## src/rtl/mul_arb_sched.sv

```systemverilog
// mul_arb_sched: round-robin arbiter that schedules NREQ requesters onto one
// shared, pipelined 8x8 Booth multiplier and routes each product back to the
// requester that issued it.
//
// Optional feature: define MUL_ARB_TAG_CHECK_EN to add the sticky tag_err
// output, which cross-checks the multiplier's valid against the local tag.
//
// Ports
//   clk, rst               clock, asynchronous active-high reset
//   en                     allow new grants (in-flight work always completes)
//   req_valid/req_ready    per-requester handshake; req_ready is combinational, one-hot or zero
//   req_a/req_b/req_sm     per-requester operands (8 bits each) and sign mode (2 bits)
//   mul_v_in/a/b/sm        registered issue port to the multiplier
//   mul_p/mul_v_out        multiplier result, LAT cycles after mul_v_in
//   rsp_valid/rsp_p/rsp_id registered one-cycle response pulse, product, owner id
//   busy                   draining after reset, or a tag still in flight
//   tag_err                (MUL_ARB_TAG_CHECK_EN only) sticky tag/valid disagreement
module mul_arb_sched #(
    parameter int NREQ = 4,
    parameter int LAT  = 7
) (
    input  logic                    clk,
    input  logic                    rst,
    input  logic                    en,
    input  logic [NREQ-1:0]         req_valid,
    output logic [NREQ-1:0]         req_ready,
    input  logic [8*NREQ-1:0]       req_a,
    input  logic [8*NREQ-1:0]       req_b,
    input  logic [2*NREQ-1:0]       req_sm,
    output logic                    mul_v_in,
    output logic [7:0]              mul_a,
    output logic [7:0]              mul_b,
    output logic [1:0]              mul_sm,
    input  logic [15:0]             mul_p,
    input  logic                    mul_v_out,
    output logic [NREQ-1:0]         rsp_valid,
    output logic [15:0]             rsp_p,
    output logic [$clog2(NREQ)-1:0] rsp_id,
`ifdef MUL_ARB_TAG_CHECK_EN
    output logic                    tag_err,
`endif
    output logic                    busy
);

    localparam int IDW = $clog2(NREQ);
    localparam int CW  = $clog2(LAT + 1) + 1;

    typedef enum logic {DRAIN = 1'b0, RUN = 1'b1} state_t;

    state_t                 state_q;
    logic [CW-1:0]          cnt_q;
    logic [IDW-1:0]         ptr_q, ptr_d;
    logic [LAT:0]           tag_v_q, tag_v_d;
    logic [LAT:0][IDW-1:0]  tag_id_q, tag_id_d;
    logic                   mul_v_in_q, mul_v_in_d;
    logic [7:0]             mul_a_q, mul_a_d;
    logic [7:0]             mul_b_q, mul_b_d;
    logic [1:0]             mul_sm_q, mul_sm_d;
    logic [NREQ-1:0]        rsp_valid_q, rsp_valid_d;
    logic [15:0]            rsp_p_q, rsp_p_d;
    logic [IDW-1:0]         rsp_id_q, rsp_id_d;

    logic [NREQ-1:0]        gnt;
    logic [IDW-1:0]         gnt_id;
    logic                   hs;
    logic                   rsp_fire;

    // Round-robin search starting just after the last served requester.
    // The grant only ever lands on a valid requester, so grant == handshake.
    always_comb begin
        gnt    = '0;
        gnt_id = '0;
        hs     = 1'b0;
        if (state_q == RUN && en) begin
            for (int k = 1; k <= NREQ; k++) begin
                if (!hs && req_valid[(int'(ptr_q) + k) % NREQ]) begin
                    gnt[(int'(ptr_q) + k) % NREQ] = 1'b1;
                    gnt_id = IDW'((int'(ptr_q) + k) % NREQ);
                    hs     = 1'b1;
                end
            end
        end
    end

    // A response is only taken in RUN: in DRAIN the un-reset multiplier may
    // still be emitting stale valids from before reset.
`ifdef MUL_ARB_TAG_CHECK_EN
    assign rsp_fire = (state_q == RUN) && mul_v_out && tag_v_q[LAT];
`else
    assign rsp_fire = (state_q == RUN) && mul_v_out;
`endif

    always_comb begin
        ptr_d       = hs ? gnt_id : ptr_q;
        mul_v_in_d  = hs;
        mul_a_d     = hs ? req_a[8*gnt_id +: 8]  : mul_a_q;
        mul_b_d     = hs ? req_b[8*gnt_id +: 8]  : mul_b_q;
        mul_sm_d    = hs ? req_sm[2*gnt_id +: 2] : mul_sm_q;
        // Tag stage k lines up with the multiplier's stage k; the tail
        // (stage LAT) is valid in the same cycle as the matching mul_v_out.
        tag_v_d     = {tag_v_q[LAT-1:0], hs};
        tag_id_d    = {tag_id_q[LAT-1:0], gnt_id};
        rsp_valid_d = rsp_fire ? (NREQ'(1) << tag_id_q[LAT]) : '0;
        rsp_p_d     = rsp_fire ? mul_p : rsp_p_q;
        rsp_id_d    = rsp_fire ? tag_id_q[LAT] : rsp_id_q;
    end

    always_ff @(posedge clk or posedge rst) begin
        if (rst) begin
            state_q     <= DRAIN;
            cnt_q       <= '0;
            ptr_q       <= IDW'(NREQ - 1);
            tag_v_q     <= '0;
            tag_id_q    <= '0;
            mul_v_in_q  <= 1'b0;
            mul_a_q     <= '0;
            mul_b_q     <= '0;
            mul_sm_q    <= '0;
            rsp_valid_q <= '0;
            rsp_p_q     <= '0;
            rsp_id_q    <= '0;
        end else begin
            case (state_q)
                // LAT+1 cycles is enough for every stale multiplier valid to fall out.
                DRAIN: begin
                    if (cnt_q == CW'(LAT)) state_q <= RUN;
                    else                   cnt_q   <= cnt_q + 1'b1;
                end
                RUN:     state_q <= RUN;
                default: state_q <= DRAIN;
            endcase
            ptr_q       <= ptr_d;
            tag_v_q     <= tag_v_d;
            tag_id_q    <= tag_id_d;
            mul_v_in_q  <= mul_v_in_d;
            mul_a_q     <= mul_a_d;
            mul_b_q     <= mul_b_d;
            mul_sm_q    <= mul_sm_d;
            rsp_valid_q <= rsp_valid_d;
            rsp_p_q     <= rsp_p_d;
            rsp_id_q    <= rsp_id_d;
        end
    end

`ifdef MUL_ARB_TAG_CHECK_EN
    logic tag_err_q;

    always_ff @(posedge clk or posedge rst) begin
        if (rst)                                               tag_err_q <= 1'b0;
        else if (state_q == RUN && (mul_v_out != tag_v_q[LAT])) tag_err_q <= 1'b1;
    end

    assign tag_err = tag_err_q;
`endif

    assign req_ready = gnt;
    assign mul_v_in  = mul_v_in_q;
    assign mul_a     = mul_a_q;
    assign mul_b     = mul_b_q;
    assign mul_sm    = mul_sm_q;
    assign rsp_valid = rsp_valid_q;
    assign rsp_p     = rsp_p_q;
    assign rsp_id    = rsp_id_q;
    assign busy      = (state_q == DRAIN) || (|tag_v_q);

endmodule

```

## config.mk

```make
export PLATFORM = ihp-sg13g2
export DESIGN_NAME = mul_arb_sched
export DESIGN_NICKNAME = d
export VERILOG_FILES = /design/src/rtl/mul_arb_sched.sv
export SDC_FILE = /design/constraint.sdc
export NUM_CORES = 1
export LEC_CHECK = 0
export BUFFER_PORTS_ARGS = -buffer_cell sg13g2_buf_4
export CORE_MARGIN = 20
export CORE_UTILIZATION = 48
export CTS_CLUSTER_DIAMETER = 80
export CTS_CLUSTER_SIZE = 5
export DETAILED_ROUTE_END_ITERATION = 12
export GPL_TIMING_DRIVEN = 1
export PLACE_DENSITY = 0.79
export RECOVER_POWER = 100
export SLEW_MARGIN = 20
export SYNTH_ARGS = -nofsm -noshare
export SYNTH_HDL_FRONTEND = slang
export SYNTH_SLANG_ARGS = --single-unit
```

## constraint.sdc

```tcl
create_clock -name clk -period 2.6 [get_ports clk]
set_input_delay 0.13 -clock clk [delete_from_list [all_inputs] [get_ports clk]]
set_output_delay 0.13 -clock clk [all_outputs]
set_load 0.1 [all_outputs]
```

**After elaboration in Yosys (flattened, before gate mapping)**

Index checks and enable logic that the tools add are counted.
W data, S select, Z words.

- Register bits: 72
- Word-level logic and storage cells: 109

- Add/sub/neg operators: 5
- Magnitude comparators: 8
- Eq/ne operators: 1
- Shift operators: 4
- Multiplexer cells: 44
- Bitwise operators: 9
- Reductions and logical operators: 19

Operators with widths:

| cell | number |
|---|---|
| $shiftx A32 B6 Y8 | 2 |
| $mux W4 | 9 |
| $mux W1 | 21 |
| $lt A3 B4 Y1 const B | 4 |
| $ge A3 B1 Y1 const B | 4 |
| $or A4 B4 Y4 | 3 |
| $mux W2 | 5 |
| $logic_and A1 B1 Y1 | 9 |
| $bmux W1 S2 | 4 |
| $demux W1 S2 | 4 |
| $reduce_or A2 Y1 | 4 |
| $reduce_or A8 Y1 | 1 |
| $shiftx A8 B4 Y2 | 1 |
| $add A2 B1 Y2 const B | 2 |
| $add A2 B2 Y2 const B | 2 |
| $add A4 B1 Y4 const B | 1 |
| $and A1 B1 Y1 const A | 4 |
| $eq A4 B3 Y1 const B | 1 |
| $shl A1 B2 Y4 const A | 1 |
| $logic_not A1 Y1 | 3 |
| $not A1 Y1 | 2 |
| $pmux W1 S2 | 1 |
| $reduce_and A2 Y1 | 1 |
| $logic_or A1 B1 Y1 | 1 |

**Longest topological paths before layout**

Gate-level depths: netlist (run 1).

- Depth in word-level cells: 21
- Gate-level depth with buffers: 9
- Mapped depth without buffers: 6

**Worst setup path after synthesis (run 1)**

No wires, ideal clock.

- Kind: reg-to-output
- Start point: register tag_v_q[0]
- End point: output port busy
- Arrival: 1.366 ns
- Path slack: 1.104 ns
- Cell stages (with the launch flop): 3
- Path through: dfrbpq_1 > nor2_1 > nand4_1

- Cells in the longest elaborated chain, start to end: 2

RTL lines:

| element | line | source |
|---|---|---|
| from (decl) | 53 | `logic [LAT:0] tag_v_q, tag_v_d;` |
| from (signal assigned) | 133 | `tag_v_q <= tag_v_d;` |
| $reduce_or A8 Y1 | 164 | `assign busy = (state_q == DRAIN) \|\| (\|tag_v_q);` |
| $logic_or A1 B1 Y1 | 164 |  |
| to (decl) | 42 | `output logic busy` |

No other way between the ends.

**Final worst setup path (run 1)**

- Start point: register ptr_q[0]
- End point: output port req_ready[2]

- Cells in the longest elaborated chain, start to end: 18

RTL lines:

| element | line | source |
|---|---|---|
| from (decl) | 52 | `logic [IDW-1:0] ptr_q, ptr_d;` |
| from (signal assigned) | 112 | `ptr_q <= IDW'(NREQ - 1);` |
| from (signal assigned) | 132 | `ptr_q <= ptr_d;` |
| $add A2 B1 Y2 | 76, 77 |  |
| $reduce_or A2 Y1 (no source line) or $bmux W1 S2 (tied branches) | -- |  |
| $and A1 B1 Y1 (no source line) or $mux W1 (tied branches) | -- |  |
| $lt A3 B4 Y1 (implied by the code) (tied with other cells) | 77 | `gnt[(int'(ptr_q) + k) % NREQ] = 1'b1;` |
| $logic_and A1 B1 Y1 (implied by the code) or $mux W1 (tied branches) | 77, 76 |  |
| $mux W1 (on tied branches) | 77, 74 |  |
| $demux W1 S2 or $logic_not A1 Y1 (tied branches) | 77, 76 |  |
| $mux W4 or $logic_and A1 B1 Y1 (tied branches) | 76 | `if (!hs && req_valid[(int'(ptr_q) + k) % NREQ]) begin` |
| [... 2 more ...] | -- |  |
| $mux W4 or $logic_not A1 Y1 (tied branches) | 76 |  |
| $mux W4 or $logic_and A1 B1 Y1 (tied branches) | 74, 76 |  |
| $or A4 B4 Y4 (no source line) or $mux W1 (tied branches) | -- |  |
| $mux W4 or $mux W1 (tied branches) | 76, 74 |  |
| $mux W4 or $logic_not A1 Y1 (tied branches) | 74, 76 |  |
| $or A4 B4 Y4 (no source line) or $logic_and A1 B1 Y1 (tied branches) | -- |  |
| $mux W4 (*) | 76 |  |
| $mux W4 (*) | 74 | `if (state_q == RUN && en) begin` |
| to (decl) | 26 | `output logic [NREQ-1:0] req_ready,` |

Mark *: on every way between the ends. The rest lies on a longest branch, timed or not. The select of a mux whose other input is x is not followed.

==> results of run 1 <==
-- worst paths after layout --
path | start | endpoint | slack [ns] | cells after the start
max | ptr_q[0]$_DFFE_PP1P_ | req_ready[2] | 0.51 | 6
min | req_b[16] | mul_b[0]$_DFFE_PP0P_ | 0.07 | 3
max reg2reg | ptr_q[0]$_DFFE_PP1P_ | mul_b[4]$_DFFE_PP0P_ | 0.82 | 7
min reg2reg | tag_id_d[9]$_DFF_PP0_ | tag_id_d[11]$_DFF_PP0_ | 0.19 | 0
max in group asynchronous | rst | tag_v_q[4]$_DFF_PP0_ | 1.60 | 5
min in group asynchronous | rst | rsp_p[10]$_DFFE_PP0P_ | 0.26 | 2
-- per-stage QoR --
| step | worst slack, ns | hold slack [ns] | cells | area (sq um) | total power, mW |
|---|---|---|---|---|---|
| after floorplan | 1.02 | 0.184 | 255 | 5530 | 2.31 |
| after global placement | 0.999 | 0.185 | 407 | 7640 | 2.58 |
| after detailed placement | 0.909 | 0.184 | 407 | 7640 | 2.59 |
| after CTS | 0.770 | 0.000402 | 451 | 8380 | 3.37 |
| after global routing | 0.348 | 0.0627 | 454 | 8090 | 3.38 |
| final | 0.510 | 0.0702 | 454 | 8090 | 3.27 |
-- synth_stat cells, drive strengths merged, types with 3 or more instances --
master,count,area [sq um]
nor2,8,61.7
dfrbpq,71,3480
mux2,48,871
inv,27,147
a221oi,7,102
nand2,18,134
o21ai,20,181
and2,4,36.3
nor3,5,45.4
a22oi,18,195
buf,12,105
nor2b,3,27.2
a21oi,7,63.5
-- kinds of logic after synthesis --
group | Yosys count | share of synthesized area (%)
muxes | 48 | 15.7
and+or+nand+nor | 42 | 6.30
buffers and inverters | 39 | 4.56
DFF | 71 | 62.9
AOI/OAI and AO/OA | 53 | 10.0
xor gates and xnor gates | 2 | 0.525
-- final cells by class --
| cell class | instances | area, sq um | share of cell area (%) |
|---|---|---|---|
| Clock buffer | 17 | 392 | 4.84 |
| Clock inverter | 9 | 49.0 | 0.605 |
| Inverter | 27 | 147 | 1.82 |
| Multi-Input combinational cell | 145 | 1800 | 22.2 |
| Sequential cell | 71 | 3480 | 43.0 |
| Timing Repair Buffer | 185 | 2230 | 27.6 |
-- critical path: cells and delay by family, from the launching register on --
family,cells,cell delay (ns)
flip-flops,1,0.25
AND/OR/NAND/NOR,2,0.63
AO/OA/AOI/OAI,2,0.27
buffers and inverters,2,0.48
-- per-layer routing --
layer	wire (um)	vias to the layer above	global-route usage, %
Metal3	6070	33	13.7
Metal4	138	0	0.0856
Metal2	7010	1165	21.0
Metal1	-	1340	-
Metal5	0	-	0
-- sequential cells by signal, summed over array words and instances (netlist names) --
name       count
mul_sm         2
rsp_p         16
mul_a          8
state_q        1
tag_id_d      14
cnt_q          4
rsp_valid      4
tag_id_q       2
mul_b          8
ptr_q          2
tag_v_q        8
rsp_id         2
-- report_power, final --
group | total, mW | internal (mW) | switching, mW
Combinational | 0.817 | 0.241 | 0.576
Clock | 0.763 | 0.473 | 0.290
Sequential | 1.69 | 1.65 | 0.0443
-- what timing repair did --
| item | CTS | global route |
|---|---|---|
| hold endpoints to repair | 18 | 3 |
| setup buffers | 0 | 0 |
| hold buffers | 18 | 3 |
==> flow_summary_export.csv, run 1 <==
group,metric,value,unit
final_layout,final_nets,543,
sta,finalSetupViolCount,0,
final_layout,final_cell_mix,"buf_4 (96), dfrbpq_1 (71), buf_1 (68), mux2_1 (48), inv_1 (36)",
synth,syn_area,5530,sq um
place,port_buffers,141,
critical_path,cp_cell_sequence,"a21oi_1 -> a221oi_1 -> buf_1 -> nand2_1 -> nor2_1 -> buf_4",
routing,ant_nets,0,
synth,synthDistinctLibCells,24,
global_routing,overflow,0,
final_layout,syn_to_final_growth,46.2,%
synth,ys.flop_type,"dfrbpq_1",
final_layout,drive_above_1_share,24.7,%
status,outcome,"finished, violations left",
critical_path,cpPeakStageDelay,0.32,ns
synth,ys_seq_area_share,62.9,%
routing,drc,0,
final_layout,finish.utilization,74.1,%
sta,fin_skew,0.00277,ns
sta,rsz0062_at_grt,"false",
synth,ys_warn_count,1,
floorplan,pin_count,142,
min_path,hp-class,"in -> reg",
synth,syn_avg_cell_area,21.7,sq um
global_routing,first_global_vias,2788,
global_routing,grt_max_degree,17,
routing,drtIter0Drc,186,
sta,tns,0,ns
place,dpl.hpwl,10200,um
global_routing,antenna_found_initial,0,
floorplan,tapCellCount,0,
synth,ys_ff_latch,71,
power_and_ir_drop,powerDensity,404,nW/um^2
sta,max_slew_margin,82.1,%
global_routing,grt_use_total,8.47,%
final_layout,n_antenna_cell,0,
sta,fin_crit_sh,80.4,%
sta,hold_viol,0,
critical_path,worstPathMaxFanout,8,
sta,drv_fanout,1,
sta,worstMarginPinSlew,0.449,ns
power_and_ir_drop,p_leak,251,nW
routing,wire_per_inst,29.1,um
floorplan,fp-row-count,27,
clock_network,clk_pin_slew,0.03,ns
sta,max_freq,0.478,GHz
clock_network,root_buffer,"buf_4",
final_layout,final_common_cell,"buf_4",
power_and_ir_drop,vdd_drop_max,3.66,mV
clock_network,ctsResizeCount,0,
sta,slew_violations,0,
sta,period_needed,2.09,ns
critical_path,worstPathRequired,2.47,ns
synth,synth_fp_nets,351,
critical_path,crit_arrival,1.96,ns
clock_network,clock_latency,0.33,ns
floorplan,die_w,147,um
floorplan,die_h,147,um
routing,vias,2538,
synth,netlist_instances,255,
floorplan,coreArea,10900,sq um
routing,wirelength,13200,um
floorplan,die_area,21700,sq um
clock_network,clock_sinks,71,
clock_network,cts_made_buffers,17,
critical_path,crit_type,"reg -> out",
clock_network,cts_buffer_depth,2,
routing,routed_via_density,5.59,
clock_network,cts_max_level,4,
status,violations,"max-fanout violations",
global_routing,grt_pass1_wl,19800,um
critical_path,endpoint_kind,"primary output",
final_layout,fill_cells,472,
run,drv_cap,0,
clock_network,tritoncts,"built",
routing,dr.pass1.iters,4,
place,place.gp.congestion,0.603,
floorplan,start_util,50.7,%
critical_path,slowest_stage,"nor2_1",
critical_path,start_kind,"flop",
Power figures use the tool's default switching activity.
==> run 2, diff against run 1 <==
- clock period: 2.6 -> 2.02 ns (I/O delays scaled with it)
==> flow_summary_export.csv, run 2 (synthesis gave the netlist of run 1 again) <==
group,metric,value,unit
power_and_ir_drop,powerDensity,520,nW/um^2
critical_path,crit_start,"ptr_q[0]$_DFFE_PP1P_",
critical_path,ff2ff_setup_slack,0.34,ns
floorplan,pin_count,142,
critical_path,slowest_stage,"nor2_1",
clock_network,clock_latency,0.33,ns
clock_network,cts_made_buffers,17,
floorplan,coreArea,10900,sq um
critical_path,rr_worst_depth,7,
power_and_ir_drop,power,4.21,mW
global_routing,overflow,0,
status,outcome,"finished, violations left",
floorplan,tapCellCount,0,
routing,dr.pass1.iters,4,
clock_network,clock_sinks,71,
final_layout,final_cell_mix,"buf_4 (96), dfrbpq_1 (71), buf_1 (69), mux2_1 (48), inv_1 (36)",
sta,fin_crit_sh,87.7,%
place,dpl.hpwl,10200,um
sta,max_slew_margin,82.0,%
global_routing,grt_pass1_wl,20200,um
critical_path,cp_cell_sequence,"a21oi_1 -> a221oi_1 -> nand2_2 -> nor2_1 -> buf_4",
routing,drtIter0Drc,128,
power_and_ir_drop,vdd_drop_max,4.65,mV
run,drv_cap,0,
power_and_ir_drop,p_leak,250,nW
floorplan,die_w,147,um
clock_network,post-cts-setup-buffers,0,
sta,fin_skew,0.00368,ns
clock_network,tritoncts,"built",
status,violations,"max-fanout violations",
critical_path,crit_type,"reg -> out",
final_layout,final_common_cell,"buf_4",
critical_path,crit_family,"simple AND/OR/NAND/NOR gates",
sta,tns,0,ns
sta,hold_viol,0,
global_routing,grt_use_total,8.62,%
routing,drc,0,
final_layout,syn_to_final_growth,46.4,%
routing,wire_per_inst,29.4,um
clock_network,cts_buffer_depth,2,
critical_path,endpoint_kind,"primary output",
floorplan,die_area,21700,sq um
routing,ant_nets,0,
final_layout,fill_cells,464,
routing,wl_metal3,6060,um
sta,finalSetupViolCount,0,
final_layout,register_area,3480,sq um
global_routing,grt_max_degree,17,
routing,wirelength,13400,um
min_path,hp-class,"in -> reg",
critical_path,start_kind,"flop",
global_routing,first_global_vias,2836,
final_layout,largest_register_ffs,16,
critical_path,worst-path-buf-inv,1,
critical_path,worstPathMaxFanout,8,
clock_network,root_buffer,"buf_4",
routing,vias,2551,
final_layout,final_nets,544,
floorplan,fp-row-count,27,
critical_path,timing.rr.start,"ptr_q[0]$_DFFE_PP1P_",
final_layout,finish.utilization,74.2,%
critical_path,cpPeakStageDelay,0.26,ns
sta,worstMarginPinSlew,0.451,ns
place,place.gp.congestion,0.601,
critical_path,worstPathRequired,1.92,ns
place,post-place-ws,0.429,ns
sta,rsz0062_at_grt,"false",
critical_path,r2r-end,"mul_a[4]$_DFFE_PP0P_",
critical_path,cp-endpoint,"req_ready[2]",
critical_path,path_depth,5,
floorplan,die_h,147,um
final_layout,n_antenna_cell,0,
final_layout,drive_above_1_share,24.8,%
clock_network,cts_max_level,4,
routing,wirelength_metal2,7110,um
sta,drv_fanout,1,
clock_network,clk_pin_slew,0.03,ns
floorplan,start_util,50.7,%
sta,period_needed,1.77,ns
routing,wl_metal4,203,um
sta,max_freq,0.564,GHz
sta,slew_violations,0,
sta,setup_ws,0.248,ns
global_routing,antenna_found_initial,0,
critical_path,crit_arrival,1.67,ns
final_layout,multi_input_area,1800,sq um
place,port_buffers,141,
routing,routed_via_density,5.61,
## run 2: cell types whose count changed in the layout (fill, tap and decap cells not counted)
| cell | previous run | this run |
|---|---|---|
| nand2_1 | 18 | 17 |
| buf_1 | 68 | 69 |
| nand2_2 | 0 | 1 |
## run 2: how the worst min path moves through the flow
stage | start | endpoint | cells past startpoint
final | req_a[23] | mul_a[7]$_DFFE_PP0P_ | 3
after global routing | req_a[23] | mul_a[7]$_DFFE_PP0P_ | 3
after CTS | req_a[23] | mul_a[7]$_DFFE_PP0P_ | 3
after detailed placement | tag_id_d[10]$_DFF_PP0_ | tag_id_d[12]$_DFF_PP0_ | 0
after global placement | tag_id_d[5]$_DFF_PP0_ | tag_id_d[7]$_DFF_PP0_ | 0
after floorplan | tag_id_d[8]$_DFF_PP0_ | tag_id_d[10]$_DFF_PP0_ | 0
## run 2: worst min-delay path, stage by stage
cell and delay (ns):
buf_4 0.06, a221oi_1 0.06, a22oi_1 0.06
## run 2: area by class of cell
cell class                      count  share of cell area, %
Clock buffer                       17                   4.84
Clock inverter                      9                  0.605
Inverter                           27                   1.81
Multi-Input combinational cell    145                   22.2
Sequential cell                    71                   42.9
Timing Repair Buffer              186                   27.6
## run 2: metal layers
layer / vias up / GRT usage [%] / part of all wire (%)
Metal4: 0 / 0 / 1.5
Metal1: 1343 / - / -
Metal2: 1164 / 21.4 / 53
Metal5: - / 0 / 0
Metal3: 44 / 14.0 / 45
## run 2: timing repair
action	CTS	global route
hold buffers	21	0
endpoints found under the setup margin	0	0
gates resized for setup	0	0
hold endpoints to repair	21	0
## run 2: metrics by stage
stage	std cells	cell area [sq um]	hold slack [ns]
5_1_grt	455	8100	0.00680
3_5_place_dp	408	7650	0.187
2_1_floorplan	255	5530	0.184
3_3_place_gp	408	7650	0.185
6_report	455	8100	0.0265
4_1_cts	455	8440	0.0152
## run 2: power breakdown
part	internal, mW	total (mW)	switching, mW
Clock	0.609	0.979	0.370
Sequential	2.12	2.18	0.0583
Combinational	0.311	1.05	0.744
Total	3.04	4.21	1.17
==> run 3, diff against run 2 <==
- BUFFER_PORTS_ARGS: -buffer_cell sg13g2_buf_4 -> -buffer_cell sg13g2_buf_2
- SETUP_SLACK_MARGIN: unset -> 0.4
==> flow_summary_export.csv, run 3 (synthesis gave the netlist of run 1 again) <==
group,metric,value,unit
floorplan,fp-row-count,27,
critical_path,crit_arrival,1.59,ns
floorplan,die_w,147,um
global_routing,overflow,0,
floorplan,die_h,147,um
sta,fin_skew,0.00274,ns
sta,drv_fanout,1,
routing,drc,0,
sta,setup_ws,0.329,ns
clock_network,clk_pin_slew,0.03,ns
place,dpl.hpwl,9780,um
clock_network,cts_made_buffers,17,
power_and_ir_drop,powerDensity,547,nW/um^2
status,violations,"max-fanout violations",
sta,rsz0062_at_grt,"true",
final_layout,fill_cells,511,
status,outcome,"finished, violations left",
sta,max_slew_margin,82.1,%
final_layout,final_common_cell,"buf_2",
routing,vias,2528,
sta,hold_viol,0,
global_routing,grt_use_total,7.99,%
min_path,hp-class,"in -> reg",
routing,wire_per_inst,27.0,um
final_layout,final_area,7600,sq um
critical_path,start_kind,"flop",
critical_path,worstPathRequired,1.92,ns
clock_network,cts_max_level,4,
floorplan,coreArea,10900,sq um
routing,wirelength,12400,um
power_and_ir_drop,p_leak,263,nW
run,drv_cap,0,
routing,drtIter0Drc,99,
sta,worstMarginPinSlew,0.449,ns
floorplan,tapCellCount,0,
global_routing,first_global_vias,2810,
routing,ant_nets,0,
place,post-place-ws,0.441,ns
final_layout,n_antenna_cell,0,
place,place.gp.congestion,0.608,
place,port_buffers,141,
final_layout,finish.utilization,69.6,%
routing,routed_via_density,5.52,
critical_path,endpoint_kind,"primary output",
global_routing,grt_max_degree,17,
sta,max_freq,0.591,GHz
clock_network,cts_buffer_depth,2,
global_routing,antenna_found_initial,0,
global_routing,grt_pass1_wl,19000,um
clock_network,clock_sinks,71,
routing,dr.pass1.iters,4,
sta,tns,0,ns
sta,fin_crit_sh,83.7,%
place,placed_area,6890,sq um
floorplan,die_area,21700,sq um
final_layout,final_nets,547,
final_layout,final_cell_mix,"buf_2 (95), buf_1 (73), dfrbpq_1 (71), mux2_1 (48), inv_1 (36)",
floorplan,pin_count,142,
critical_path,worstPathMaxFanout,8,
critical_path,crit_type,"reg -> out",
power_and_ir_drop,power,4.16,mW
final_layout,syn_to_final_growth,37.4,%
clock_network,tritoncts,"built",
clock_network,clock_latency,0.33,ns
power_and_ir_drop,vdd_drop_max,4.34,mV
sta,slew_violations,0,
final_layout,largest_register_ffs,16,
final_layout,drive_above_1_share,24.9,%
clock_network,root_buffer,"buf_4",
sta,period_needed,1.69,ns
sta,finalSetupViolCount,0,
floorplan,start_util,50.7,%
[run 3: cell types whose count changed in the layout (fill, tap and decap cells not counted), sizes merged]
cell and change:
buf +4, dlygate4sd2 -1
[run 3: report_power, final]
group          internal, mW  total [mW]  switching [mW]
Clock                 0.609       0.972           0.363
Sequential             2.12        2.18          0.0557
Combinational         0.271        1.01           0.740
Total                  3.00        4.16            1.16
[run 3: path summary, 6_finish.rpt]
path / startpoint / to / slack, ns / cells past startpoint
max: ptr_q[1]$_DFFE_PP1P_ / req_ready[2] / 0.33 / 6
min: req_a[23] / mul_a[7]$_DFFE_PP0P_ / 0.01 / 3
max reg2reg: ptr_q[0]$_DFFE_PP1P_ / mul_a[2]$_DFFE_PP0P_ / 0.40 / 7
min reg2reg: tag_id_d[7]$_DFF_PP0_ / tag_id_d[9]$_DFF_PP0_ / 0.19 / 0
max in group asynchronous: rst / rsp_p[0]$_DFFE_PP0P_ / 1.32 / 5
min in group asynchronous: rst / tag_id_d[4]$_DFF_PP0_ / 0.18 / 3
[run 3: final cells by class]
| class | count | area [sq um] | area share [%] |
|---|---|---|---|
| sequential | 71 | 3480 | 45.7 |
| clock buffer | 17 | 392 | 5.15 |
| timing repair buffer | 189 | 1730 | 22.8 |
| clock inverter | 9 | 49.0 | 0.644 |
| inverter | 27 | 147 | 1.93 |
| multi-input combinational | 145 | 1800 | 23.7 |
[run 3: through the flow]
| stage | instances | hold slack [ns] |
|---|---|---|
| 2_1_floorplan | 255 | 0.184 |
| 3_3_place_gp | 409 | 0.186 |
| 3_5_place_dp | 409 | 0.184 |
| 4_1_cts | 456 | 0.00253 |
| 5_1_grt | 458 | 0.0154 |
| 6_report | 458 | 0.0125 |
[run 3: what timing repair did]
item / CTS / global route
hold endpoints to repair: 21 / 0
hold buffers: 21 / 0
resized for setup: 1 / 3
setup endpoints to repair: 1 / 14
pin swaps: 0 / 1
setup buffers: 0 / 2
[run 3: routing by layer]
metal / track usage (%) / vias to the layer above / wire length, um
Metal3: 13.1 / 37 / 5760
Metal5: 0 / - / 0
Metal2: 19.6 / 1141 / 6470
Metal1: - / 1350 / -
Metal4: 0.0428 / 0 / 137
[run 3: worst max-delay path: stages, from the launching register on]
cell,delay [ns]
dfrbpq_1,0.24
inv_1,0.10
nor3_1,0.14
o21ai_1,0.09
buf_1,0.16
nor2_2,0.15
buf_1,0.38
